`src/rtl/crf_lite_master.sv`:
```
// AXI4-Lite master: turns one register command at a time into a single AXI4-Lite
// write or read, returns the response, and flags a slave that never answers.
module crf_lite_master #(
    parameter int         AXI_DATA_WIDTH = 32,
    parameter int         AXI_ADDR_WIDTH = 32,
    parameter int         TIMEOUT_CYCLES = 1024,
    parameter logic [2:0] PROT_VALUE     = 3'b000
) (
    input  logic                          clk,
    input  logic                          rst,

    input  logic                          cmd_valid,
    output logic                          cmd_ready,
    input  logic                          cmd_write,
    input  logic [AXI_ADDR_WIDTH-1:0]     cmd_addr,
    input  logic [AXI_DATA_WIDTH-1:0]     cmd_wdata,
    input  logic [AXI_DATA_WIDTH/8-1:0]   cmd_wstrb,

    output logic                          rsp_valid,
    input  logic                          rsp_ready,
    output logic                          rsp_write,
    output logic [AXI_DATA_WIDTH-1:0]     rsp_rdata,
    output logic [1:0]                    rsp_resp,

    output logic                          timeout_err,
    output logic                          busy,

    output logic                          m_axi_awvalid,
    input  logic                          m_axi_awready,
    output logic [AXI_ADDR_WIDTH-1:0]     m_axi_awaddr,
    output logic [2:0]                    m_axi_awprot,
    output logic                          m_axi_wvalid,
    input  logic                          m_axi_wready,
    output logic [AXI_DATA_WIDTH-1:0]     m_axi_wdata,
    output logic [AXI_DATA_WIDTH/8-1:0]   m_axi_wstrb,
    input  logic                          m_axi_bvalid,
    output logic                          m_axi_bready,
    input  logic [1:0]                    m_axi_bresp,
    output logic                          m_axi_arvalid,
    input  logic                          m_axi_arready,
    output logic [AXI_ADDR_WIDTH-1:0]     m_axi_araddr,
    output logic [2:0]                    m_axi_arprot,
    input  logic                          m_axi_rvalid,
    output logic                          m_axi_rready,
    input  logic [AXI_DATA_WIDTH-1:0]     m_axi_rdata,
    input  logic [1:0]                    m_axi_rresp
);

    localparam int               CNT_W   = $clog2(TIMEOUT_CYCLES) + 1;
    localparam logic [CNT_W-1:0] CNT_MAX = CNT_W'(TIMEOUT_CYCLES - 1);
    localparam logic [CNT_W-1:0] CNT_ONE = CNT_W'(1);

    typedef enum logic [2:0] {
        IDLE,
        WR,
        WR_RESP,
        RD,
        RD_DATA,
        RSP
    } state_t;

    state_t                      state;
    logic [CNT_W-1:0]            wd_cnt;
    logic [AXI_ADDR_WIDTH-1:0]   addr_q;
    logic                        waiting;
    logic                        aw_clear;
    logic                        w_clear;

    assign cmd_ready    = (state == IDLE);
    assign busy         = (state != IDLE);
    assign m_axi_awaddr = addr_q;
    assign m_axi_araddr = addr_q;
    assign m_axi_awprot = PROT_VALUE;
    assign m_axi_arprot = PROT_VALUE;

    assign waiting  = (state == WR) || (state == WR_RESP) || (state == RD) || (state == RD_DATA);
    // A channel counts as done if it already finished or is handshaking this cycle
    assign aw_clear = !m_axi_awvalid || m_axi_awready;
    assign w_clear  = !m_axi_wvalid  || m_axi_wready;

    always_ff @(posedge clk) begin
        if (rst) begin
            state         <= IDLE;
            wd_cnt        <= '0;
            timeout_err   <= 1'b0;
            addr_q        <= '0;
            m_axi_awvalid <= 1'b0;
            m_axi_wvalid  <= 1'b0;
            m_axi_wdata   <= '0;
            m_axi_wstrb   <= '0;
            m_axi_bready  <= 1'b0;
            m_axi_arvalid <= 1'b0;
            m_axi_rready  <= 1'b0;
            rsp_valid     <= 1'b0;
            rsp_write     <= 1'b0;
            rsp_rdata     <= '0;
            rsp_resp      <= '0;
        end else begin
            // Watchdog saturates; valid can never be withdrawn, so the FSM keeps waiting
            if (waiting && wd_cnt == CNT_MAX) begin
                timeout_err <= 1'b1;
            end
            if (waiting && wd_cnt != CNT_MAX) begin
                wd_cnt <= wd_cnt + CNT_ONE;
            end

            case (state)
                IDLE: begin
                    if (cmd_valid) begin
                        addr_q <= cmd_addr;
                        wd_cnt <= '0;
                        if (cmd_write) begin
                            m_axi_wdata   <= cmd_wdata;
                            m_axi_wstrb   <= cmd_wstrb;
                            m_axi_awvalid <= 1'b1;
                            m_axi_wvalid  <= 1'b1;
                            state         <= WR;
                        end else begin
                            m_axi_arvalid <= 1'b1;
                            state         <= RD;
                        end
                    end
                end
                WR: begin
                    if (m_axi_awready) begin
                        m_axi_awvalid <= 1'b0;
                    end
                    if (m_axi_wready) begin
                        m_axi_wvalid <= 1'b0;
                    end
                    if (aw_clear && w_clear) begin
                        m_axi_bready <= 1'b1;
                        wd_cnt       <= '0;
                        state        <= WR_RESP;
                    end
                end
                WR_RESP: begin
                    if (m_axi_bvalid) begin
                        m_axi_bready <= 1'b0;
                        rsp_write    <= 1'b1;
                        rsp_rdata    <= '0;
                        rsp_resp     <= m_axi_bresp;
                        rsp_valid    <= 1'b1;
                        wd_cnt       <= '0;
                        state        <= RSP;
                    end
                end
                RD: begin
                    if (m_axi_arready) begin
                        m_axi_arvalid <= 1'b0;
                        m_axi_rready  <= 1'b1;
                        wd_cnt        <= '0;
                        state         <= RD_DATA;
                    end
                end
                RD_DATA: begin
                    if (m_axi_rvalid) begin
                        m_axi_rready <= 1'b0;
                        rsp_write    <= 1'b0;
                        rsp_rdata    <= m_axi_rdata;
                        rsp_resp     <= m_axi_rresp;
                        rsp_valid    <= 1'b1;
                        wd_cnt       <= '0;
                        state        <= RSP;
                    end
                end
                RSP: begin
                    if (rsp_ready) begin
                        rsp_valid <= 1'b0;
                        state     <= IDLE;
                    end
                end
                default: state <= IDLE;
            endcase
        end
    end

endmodule

```
`config.mk`:
```
export PLATFORM = ihp-sg13g2
export DESIGN_NAME = crf_lite_master
export DESIGN_NICKNAME = d
export VERILOG_FILES = /design/src/rtl/crf_lite_master.sv
export SDC_FILE = /design/constraint.sdc
export NUM_CORES = 1
export LEC_CHECK = 0
export BUFFER_PORTS_ARGS = -buffer_cell sg13g2_buf_4
export CELL_PAD_IN_SITES_DETAIL_PLACEMENT = 1
export CELL_PAD_IN_SITES_GLOBAL_PLACEMENT = 1
export CORE_MARGIN = 20
export CORE_UTILIZATION = 38
export CTS_BUF_LIST = sg13g2_buf_2
export DETAILED_ROUTE_END_ITERATION = 8
export GPL_TIMING_DRIVEN = 0
export PLACE_DENSITY_LB_ADDON = 0.1
export SLEW_MARGIN = 25
export SYNTH_ARGS = -nofsm -noshare
export SYNTH_HDL_FRONTEND = slang
export SYNTH_SLANG_ARGS = --single-unit
```
`constraint.sdc`:
```
create_clock -name clk -period 1.6 [get_ports clk]
set_clock_uncertainty 0.05 [all_clocks]
set_input_delay 0.32 -clock clk [delete_from_list [all_inputs] [get_ports clk]]
set_output_delay 0.32 -clock clk [all_outputs]
set_load 0.03 [all_outputs]
```
==> results.cfg, run 1 <==
[setup_path]
setup.worst_path.start_class = flop
crit_path_max_incr_delay_ns = 0.21
criticalPathCategory = reg2reg
peak_fanout_along_the_critical_path = 8
critical_path_s_slowest_cell = sg13g2_dfrbpq_2
critical_path.most_common_cell = sg13g2_nor2_1
worst_setup_path_end_kind = flop
worstPathRequired_ns = 1.84
path_cells = buf_8 > buf_4 > nor2_1 > nand2_1 > nor2_2 > buf_2 > buf_1 > a22oi_1 > nor2_1
worst_ep_arrival_time_ns = 1.76

[routing]
post_drt_wl_per_cell_um = 30.4
antenna_violating_nets_post_route = 0
drt-vias-per-instance = 5.11
drcViolationCount = 0
route.final.wire_length_um = 36000
drt-pass1-iter-count = 4
detailroute.via_count = 6047
dr.first_iter.drc_count = 265

[timing]
timing.slew.headroom = 0.905
number_of_max_fanout_violations_in_the_final_report = 1
finalSetupViolations = 0
finalHoldViolCount = 0
timing_max_transition_violations_final = 0
hold_worst_slack_ns = 0.0584
clock.fmax_mhz = 659
worst-slew-pin-transition_ns = 0.239
fin_crit_sh = 0.948
layout_min_cycle_time_ns = 1.52

[run]
maxCapViolations = 0

[cts]
clkSlewWorstSetupHoldPaths_ns = 0.05
cts_buffers = 49
cts-htree-levels = 5
clockRootBuffer = sg13g2_buf_2
tritoncts = built
worstSkewPairLatency_ns = 0.43
clock_tree.buffer_depth = 3
numClockSinks = 124

[layout]
final_core_utilization = 0.671
finish.net_count = 1295
syn2layout_area_growth_pct = 69.6
drive_above_1_share = 0.306
antennaDiodeCount = 0
final_design_area_excluding_fillers_mm2 = 0.0175
n_fill_cell = 1697

[floorplanning]
initial_utilization = 0.395
floorplan.die.width_um = 205
io_pins = 264
rows = 42
die_area_mm2 = 0.0419
core_mm2 = 0.0261
tap_cells = 0
die_y_um = 205

[yosys]
ys.flop_type = sg13g2_dfrbpq_1
synth.distinct_cells = 32
synth.largest_area_cell = sg13g2_dfrbpq_1
yosysTopAreaCellShare = 0.590
synth_comb_area_leader = simple AND/OR/NAND/NOR gates
synth.area.top_cells = sg13g2_dfrbpq_1 59%, sg13g2_nand2_1 10%, sg13g2_a21oi_1 7.1%
ys_warn_count = 1
ys_seq_elements = 124
synth_seq_area_share = 0.590
combined_area_of_all_synthesized_cells_mm2 = 0.0103
synthXorXnorAreaFrac = 0.00563
post-synth-top-count-cell = sg13g2_nand2_1
simple_gate_share_of_the_synthesized_area = 0.190
cell_count_after_synthesis = 600
synth_top_cells_by_count = 144 x sg13g2_nand2_1, 124 x sg13g2_dfrbpq_1, 81 x sg13g2_a21oi_1
synthMuxAreaShare = 0.00704
synth_area_per_cell_um2 = 17.2
synth_compound_gate_area_share = 0.121

[power_and_ir_drop]
power_frac_comb = 0.345
p_switching_mw = 2.87
power.share.switching = 0.291
finalPower_mw = 9.88
static-leakage-power_nw = 557
power_density_mw_per_mm2 = 565
power.internal_mw = 7.01
clockPowerShare = 0.145
irDropWorstVdd_mv = 8.83
pwr-share-seq = 0.510

[global_routing]
grt_start_max_net_pins = 17
grt_pass1_vias = 6186
grt_first_pass_wirelength_um = 47400
antenna_violations_before_repair = 0
grt-ovfl-total = 0
grt_use_total = 0.102

[place]
port_buffers = 256
post-dp-hpwl_um = 24400
placed_cell_area_mm2 = 0.0152
final_estimated_routing_congestion_in_global_placement = 0.603

[outcome]
violations_in_the_final_reports = fanout limit
outcome = finished, violations left

[worst_hold_path]
hold_class = in2reg
[worst max-delay path: cells and delay by family (launching register included)]
kind / cells / cell delay (ns)
simple gates: 4 / 0.50
buf+inv: 4 / 0.49
flops: 1 / 0.21
compound gates: 1 / 0.12
[cell families (layout without fill, tap and decap cells)]
kind of cell    after synthesis  count (layout)
buf+inv                      92             547
compound gates              129             129
flops                       124             124
simple gates                245             245
other cells                   2             130
xor+xnor                      4               4
mux                           4               4
[cells in the final DEF, fill, tap and decap left out, types with 5 or more instances in the layout]
cell type             netlist  layout
sg13g2_dlygate4sd3_1        0      99
sg13g2_buf_1               55      88
sg13g2_o21ai_1             11      11
sg13g2_buf_8                8       8
sg13g2_nand2_1            144     144
sg13g2_buf_4                7     268
sg13g2_a22oi_1             34      34
sg13g2_nor2_1              48      48
sg13g2_and2_1               5       5
sg13g2_tiehi                1     124
sg13g2_nor3_1              10      10
sg13g2_tielo                1       6
sg13g2_inv_1               12      15
sg13g2_a21oi_1             81      81
sg13g2_nor2b_1             11       9
sg13g2_nor3_2               6       6
sg13g2_buf_2                9      66
sg13g2_dfrbpq_1           124     121
[final timing paths]
| kind | endpoint | startpoint | cells past startpoint | slack [ns] |
|---|---|---|---|---|
| hold / removal | rsp_rdata[29] | m_axi_rdata[29] | 3 | 0.06 |
| setup reg to reg | rsp_rdata[3] | state[1] | 9 | 0.08 |
| hold reg to reg | timeout_err | timeout_err | 2 | 0.25 |
| setup / recovery | rsp_rdata[3] | state[1] | 9 | 0.08 |
[registers in the layout, summed over array words and instances, names as in the netlist]
register / count
rsp_rdata: 32
rsp_valid: 1
timeout_err: 1
m_axi_rready: 1
m_axi_arvalid: 1
wd_cnt: 11
m_axi_wstrb: 4
rsp_write: 1
m_axi_awvalid: 1
rsp_resp: 2
state: 3
m_axi_araddr: 32
m_axi_bready: 1
m_axi_wvalid: 1
m_axi_wdata: 32
[per-layer routing]
layer   GRT usage  vias to the layer above  part of all wire  routed length (um)
Metal1          -                     3079                 -                   -
Metal3      0.158                      115              0.42               15000
Metal5          0                        -           0.00017                   6
Metal4          0                        2             0.025                 911
Metal2      0.261                     2851              0.56               20100
[power groups by stage]
stage	registers, mW	clock network (mW)	logic [mW]
detailed placement	5.08	0	3.02
finish	5.04	1.43	3.41
global placement	5.06	0	2.90
CTS	5.02	1.43	3.18
floorplan	5.39	0	1.33
global route	5.07	1.59	3.65
[area by class of cell]
cell class / instances / area (um^2) / share of cell area
Buffer: 79 / 793 / 0.0454
Sequential cell: 124 / 6080 / 0.348
Clock buffer: 49 / 445 / 0.0254
Tie cell: 130 / 943 / 0.0540
Timing Repair Buffer: 403 / 5790 / 0.331
Multi-Input combinational cell: 382 / 3340 / 0.191
Inverter: 12 / 70.8 / 0.00405
Clock inverter: 4 / 21.8 / 0.00125
[repair_timing]
action	4_1_cts	5_1_grt
setup buffers	1	9
hold endpoints to repair	63	36
gates resized for setup	15	17
pin swaps	1	7
endpoints found under the setup margin	61	62
hold buffers	63	36
[per-stage QoR]
| step | instances | setup WS, ns | TNS, ns |
|---|---|---|---|
| 6_report | 1183 | 0.0829 | 0 |
| 5_1_grt | 1183 | -0.0627 | -0.114 |
| 4_1_cts | 1139 | 0.00188 | 0 |
| 3_5_place_dp | 1022 | -0.265 | -9.17 |
| 3_3_place_gp | 984 | 0.287 | 0 |
| 2_1_floorplan | 728 | 0.250 | 0 |
Power figures use the tool's default switching activity.
==> inputs of run 2 (changes only) <==
--- a/config.mk
+++ b/config.mk
@@ -5,15 +5,16 @@
 export SDC_FILE = /design/constraint.sdc
 export NUM_CORES = 1
 export LEC_CHECK = 0
-export BUFFER_PORTS_ARGS = -buffer_cell sg13g2_buf_4
+export BUFFER_PORTS_ARGS = -buffer_cell sg13g2_buf_2
 export CELL_PAD_IN_SITES_DETAIL_PLACEMENT = 1
 export CELL_PAD_IN_SITES_GLOBAL_PLACEMENT = 1
-export CORE_MARGIN = 20
+export CORE_MARGIN = 24
 export CORE_UTILIZATION = 38
 export CTS_BUF_LIST = sg13g2_buf_2
 export DETAILED_ROUTE_END_ITERATION = 8
 export GPL_TIMING_DRIVEN = 0
 export PLACE_DENSITY_LB_ADDON = 0.1
+export RECOVER_POWER = 50
 export SLEW_MARGIN = 25
 export SYNTH_ARGS = -nofsm -noshare
 export SYNTH_HDL_FRONTEND = slang
==> run 2 against run 1 <==
  * Global-route usage down 0.80 points
  * Combinational power shrank 13%
  * Critical path type unchanged
  * Hold slack improved by 0.038 ns
  * Fmax is 0.83% higher
  * First-iteration DRC count down 6.8%
  * Sequential power about the same
  * The run still ends with fanout limit unresolved
  * Core utilization is 6.3 points lower
  * Clock power barely moved
  * Cell count about the same
  * Highest routed layer is now Metal4
  * Non-clock buffer count is 1 lower
  * Wire length fell by 3.7%
  * Via count decreased by 1.8%
==> results.cfg, run 2 (same netlist as run 1, synthesis figures left out) <==
[timing]
fin_crit_sh = 0.940
timing.slew.headroom = 0.890
setup-tns-final_ns = 0
number_of_max_fanout_violations_in_the_final_report = 1
layout_min_cycle_time_ns = 1.50
worst-slew-pin-transition_ns = 0.275
finalSetupViolations = 0
finalHoldViolCount = 0
clock.fmax_mhz = 665
timing_max_transition_violations_final = 0

[routing]
detailroute.via_count = 5938
post_drt_wl_per_cell_um = 29.3
route.final.wire_length_um = 34600
antenna_violating_nets_post_route = 0
drt-vias-per-instance = 5.02
dr.first_iter.drc_count = 247
drt-pass1-iter-count = 4
drcViolationCount = 0

[cts]
clockRootBuffer = sg13g2_buf_2
worstSkewPairLatency_ns = 0.42
tritoncts = built
numClockSinks = 124
clkSlewWorstSetupHoldPaths_ns = 0.05
cts_buffers = 49
clock_tree.buffer_depth = 3
cts-htree-levels = 5

[setup_path]
worstReg2RegStart = state[0]
reg2reg_slack_ns = 0.1
r2r-end = m_axi_wdata[18]
setup.worst_path.start_class = flop
worst_setup_path_end_kind = flop
criticalPathCategory = reg2reg
worstPathRequired_ns = 1.83
r2r.worst_path.cells = 10
worst_ep_arrival_time_ns = 1.74
peak_fanout_along_the_critical_path = 8

[floorplanning]
initial_utilization = 0.394
core_mm2 = 0.0261
io_pins = 264
floorplan.die.width_um = 213
die_area_mm2 = 0.0452
rows = 42
tap_cells = 0
die_y_um = 213

[layout]
finish.net_count = 1294
most_common_cell_after_layout_fill_and_taps_aside = sg13g2_buf_2
antennaDiodeCount = 0
most-common-layout-cells = 203 x sg13g2_buf_2, 202 x sg13g2_buf_1, 143 x sg13g2_nand2_1
syn2layout_area_growth_pct = 54.3
drive_above_1_share = 0.208
final_core_utilization = 0.608

[global_routing]
grt_first_pass_wirelength_um = 46800
grt-ovfl-total = 0
antenna_violations_before_repair = 0
grt_start_max_net_pins = 17
grt_pass1_vias = 6150
grt_use_total = 0.0939

[power_and_ir_drop]
power_density_mw_per_mm2 = 590
static-leakage-power_nw = 611
irDropWorstVdd_mv = 11.8

[worst_hold_path]
hold_class = in2reg
min-delay-start = m_axi_rvalid
hold_depth = 4
whs_endpoint = m_axi_rready

[place]
post-dp-hpwl_um = 24700
port_buffers = 256
final_estimated_routing_congestion_in_global_placement = 0.603

[outcome]
violations_in_the_final_reports = fanout limit
outcome = finished, violations left

[run]
maxCapViolations = 0
[run 2: worst max path at each step]
stage	depth (start not counted)	from	slack [ns]	end
after floorplan	8	state[0]	0.25	wd_cnt[2]
after global placement	7	cmd_valid	0.26	wd_cnt[3]
after detailed placement	11	state[0]	-0.31	rsp_rdata[16]
after CTS	11	state[1]	0.002	rsp_rdata[16]
after global routing	10	state[0]	-0.006	m_axi_wdata[18]
final	10	state[0]	0.1	m_axi_wdata[18]
[run 2: stage by stage]
step / cells / setup WS [ns] / area (um^2) / power (mW) / hold WS (ns)
final: 1182 / 0.0954 / 15900 / 9.38 / 0.0969
after floorplan: 728 / 0.250 / 11200 / 6.72 / 0.233
after detailed placement: 1022 / -0.313 / 13800 / 7.78 / 0.226
after CTS: 1146 / 0.00156 / 15500 / 9.31 / 0.000548
after global placement: 984 / 0.257 / 13600 / 7.65 / 0.223
after global routing: 1182 / -0.00643 / 15900 / 9.82 / 0.0369
[run 2: metal layers]
| layer | wire length [um] | track usage | vias up | part of all wire |
|---|---|---|---|---|
| Metal5 | 0 | 0 | - | 0 |
| Metal2 | 19300 | 0.236 | 2792 | 0.56 |
| Metal1 | - | - | 3075 | - |
| Metal3 | 14700 | 0.147 | 71 | 0.42 |
| Metal4 | 618 | 0.00253 | 0 | 0.018 |
[run 2: worst max-delay path: stages, from the launching register on]
cell and delay, ns:
sg13g2_dfrbpq_2 0.21, sg13g2_buf_16 0.09, sg13g2_nor3_2 0.15, sg13g2_nand2_1 0.13, sg13g2_nor2_2 0.06, sg13g2_buf_4 0.10, sg13g2_buf_4 0.13, sg13g2_buf_8 0.09
sg13g2_buf_2 0.12, sg13g2_nand2_1 0.11, sg13g2_a21oi_1 0.11
[run 2: cell type report]
| cell class | count | area (um^2) |
|---|---|---|
| Buffer | 79 | 786 |
| Tie cell | 130 | 943 |
| Multi-Input combinational cell | 382 | 3350 |
| Timing Repair Buffer | 402 | 4210 |
| Fill cell | 1856 | 10200 |
| Sequential cell | 124 | 6080 |
| Clock buffer | 49 | 445 |
| Inverter | 12 | 67.1 |
| Clock inverter | 4 | 21.8 |
[run 2: repair_timing]
action                                 in CTS  in global routing
endpoints found under the hold margin      69                 32
hold buffers                               69                 32
pin swaps                                   1                  5
setup buffers                               2                  5
setup endpoints to repair                  60                 60
gates resized for setup                    21                 14
[run 2: power by group]
group	total, mW	switching [mW]	internal (mW)
sequential	5.01	0.199	4.81
combinational	2.97	1.78	1.19
clock	1.41	0.797	0.607
==> inputs of run 3 (changes only) <==
--- a/config.mk
+++ b/config.mk
@@ -9,7 +9,7 @@
 export CELL_PAD_IN_SITES_DETAIL_PLACEMENT = 1
 export CELL_PAD_IN_SITES_GLOBAL_PLACEMENT = 1
 export CORE_MARGIN = 24
-export CORE_UTILIZATION = 38
+export CORE_UTILIZATION = 33
 export CTS_BUF_LIST = sg13g2_buf_2
 export DETAILED_ROUTE_END_ITERATION = 8
 export GPL_TIMING_DRIVEN = 0
==> run 3 against run 2 <==
  * The flow still finishes with violations (fanout limit)
  * Critical path depth up 4
  * Clock power about the same
  * Design area up 1.8%
  * Sequential power about the same
  * Sequential share of layout area down 0.69 points
  * Sequential cell count unchanged
  * Clock-buffer cell count unchanged
  * Fmax down 4.4%
==> results.cfg, run 3 (same netlist as run 1, synthesis figures left out) <==
[routing]
drcViolationCount = 0
route.final.wire_length_um = 33100
post_drt_wl_per_cell_um = 27.8
dr.first_iter.drc_count = 207
drt-pass1-iter-count = 4
detailroute.via_count = 5784
drt-vias-per-instance = 4.86
antenna_violating_nets_post_route = 0

[floorplanning]
floorplan.die.width_um = 225
io_pins = 264
die_area_mm2 = 0.0505
tap_cells = 0
rows = 46
initial_utilization = 0.336
die_y_um = 225
core_mm2 = 0.0307

[setup_path]
critical_path.most_common_cell = sg13g2_buf_1
criticalPathCategory = reg2reg
timing.critical_path.max_delay_family = buffers and inverters
critical_path.n_buffers_inverters = 10
peak_fanout_along_the_critical_path = 8
critical_path_s_slowest_cell = sg13g2_dfrbpq_2
setup.worst_path.start_class = flop
worst_setup_path_end_kind = flop
worst_ep_arrival_time_ns = 1.84
path_cells = buf_8 > buf_4 > nor2b_2 > buf_1 > buf_1 > buf_1 > buf_1 > buf_1 > buf_1 > buf_1 > buf_1 > and2_1 > a21oi_1 > nor2b_1
reg2reg_slack_ns = 0.03
worstPathRequired_ns = 1.87
crit_path_max_incr_delay_ns = 0.22

[timing]
finalSetupViolations = 0
timing.slew.headroom = 0.890
hold_worst_slack_ns = 0.0996
worst-slew-pin-transition_ns = 0.277
timing_max_transition_violations_final = 0
layout_min_cycle_time_ns = 1.57
clock.fmax_mhz = 636
number_of_max_fanout_violations_in_the_final_report = 1
fin_crit_sh = 0.983
finalHoldViolCount = 0

[layout]
area_taken_by_flip_flops_and_latches_mm2 = 0.00608
most-common-layout-cells = 319 x sg13g2_buf_2, 143 x sg13g2_nand2_1, 124 x sg13g2_tiehi
multi_input_comb_area_mm2 = 0.00335
final_cells = 1189
drive_above_1_share = 0.305
antennaDiodeCount = 0
most_common_cell_after_layout_fill_and_taps_aside = sg13g2_buf_2
n_fill_cell = 2126
finish.net_count = 1301
syn2layout_area_growth_pct = 57.1

[cts]
clock_tree.buffer_depth = 3
tritoncts = built
numClockSinks = 124
cts-htree-levels = 5
clkSlewWorstSetupHoldPaths_ns = 0.05
cts_buffers = 49
clockRootBuffer = sg13g2_buf_2
worstSkewPairLatency_ns = 0.43

[outcome]
violations_in_the_final_reports = fanout limit
outcome = finished, violations left

[global_routing]
grt_start_max_net_pins = 17
grt_first_pass_wirelength_um = 48000
antenna_violations_before_repair = 0
grt_pass1_vias = 6313
grt-ovfl-total = 0
grt_use_total = 0.0851

[worst_hold_path]
hold_class = in2reg

[power_and_ir_drop]
irDropWorstVdd_mv = 8.18
power_frac_comb = 0.327
p_switching_mw = 2.79
finalPower_mw = 9.56
power_density_mw_per_mm2 = 591
clockPowerShare = 0.149
power.internal_mw = 6.77
power.share.switching = 0.291
pwr-share-seq = 0.523
static-leakage-power_nw = 905

[place]
placed_cells = 1022
final_estimated_routing_congestion_in_global_placement = 0.600
port_buffers = 256
post-dp-hpwl_um = 24700

[run]
maxCapViolations = 0
==> run 3: stage by stage <==
step	TNS, ns	area (um^2)	setup slack, ns	utilization
after floorplan	0	11200	0.250	-
after global placement	0	13600	0.256	0.441
after detailed placement	-13.04	13800	-0.332	0.450
after CTS	0	15900	0.00479	0.517
after global routing	-0.0909	16200	-0.0378	0.527
final	0	16200	0.0268	0.527
==> run 3: layout make-up <==
| type | count | area share |
|---|---|---|
| Sequential cell | 124 | 0.376 |
| Timing Repair Buffer | 409 | 0.277 |
| Multi-Input combinational cell | 382 | 0.207 |
| Tie cell | 130 | 0.0583 |
| Buffer | 79 | 0.0490 |
| Clock buffer | 49 | 0.0275 |
| Inverter | 12 | 0.00437 |
| Clock inverter | 4 | 0.00134 |
==> run 3: layer usage <==
metal | up-vias | routed length [um] | GRT usage
Metal1 | 3090 | - | -
Metal2 | 2666 | 18000 | 0.209
Metal3 | 28 | 15000 | 0.139
Metal4 | 0 | 128 | 0
Metal5 | - | 0 | 0
==> run 3: power groups by stage <==
stage                     Sequential, mW  Combinational, mW  Clock [mW]
after floorplan                     5.39               1.33           0
after global placement              5.05               2.61           0
after detailed placement            5.06               2.72           0
after CTS                           5.00               2.94        1.46
after global routing                5.03               3.38        1.63
final                               5.01               3.13        1.43
==> run 3: final timing paths <==
check	start	endpoint	cells past startpoint
worst min-delay path	m_axi_rvalid	m_axi_rready	4
worst max-delay path	state[1]	m_axi_arvalid	14
worst max register to register	state[1]	m_axi_arvalid	14
worst min register to register	timeout_err	timeout_err	2
==> run 3: timing repair <==
item	CTS	global route
pin swaps	2	2
setup buffers	2	12
hold endpoints to repair	93	8
gates cloned	0	0
gates resized for setup	22	15
setup endpoints to repair	65	46
hold buffers	93	8
==> run 3: worst reg2reg max path, stage delays in order (launching register included) <==
cell and delay (ns):
sg13g2_dfrbpq_2 0.22, sg13g2_buf_8 0.08, sg13g2_buf_4 0.11, sg13g2_nor2b_2 0.13
sg13g2_buf_1 0.09, sg13g2_buf_1 0.06, sg13g2_buf_1 0.08, sg13g2_buf_1 0.08
sg13g2_buf_1 0.08, sg13g2_buf_1 0.06, sg13g2_buf_1 0.06, sg13g2_buf_1 0.06
sg13g2_and2_1 0.12, sg13g2_a21oi_1 0.10, sg13g2_nor2b_1 0.09
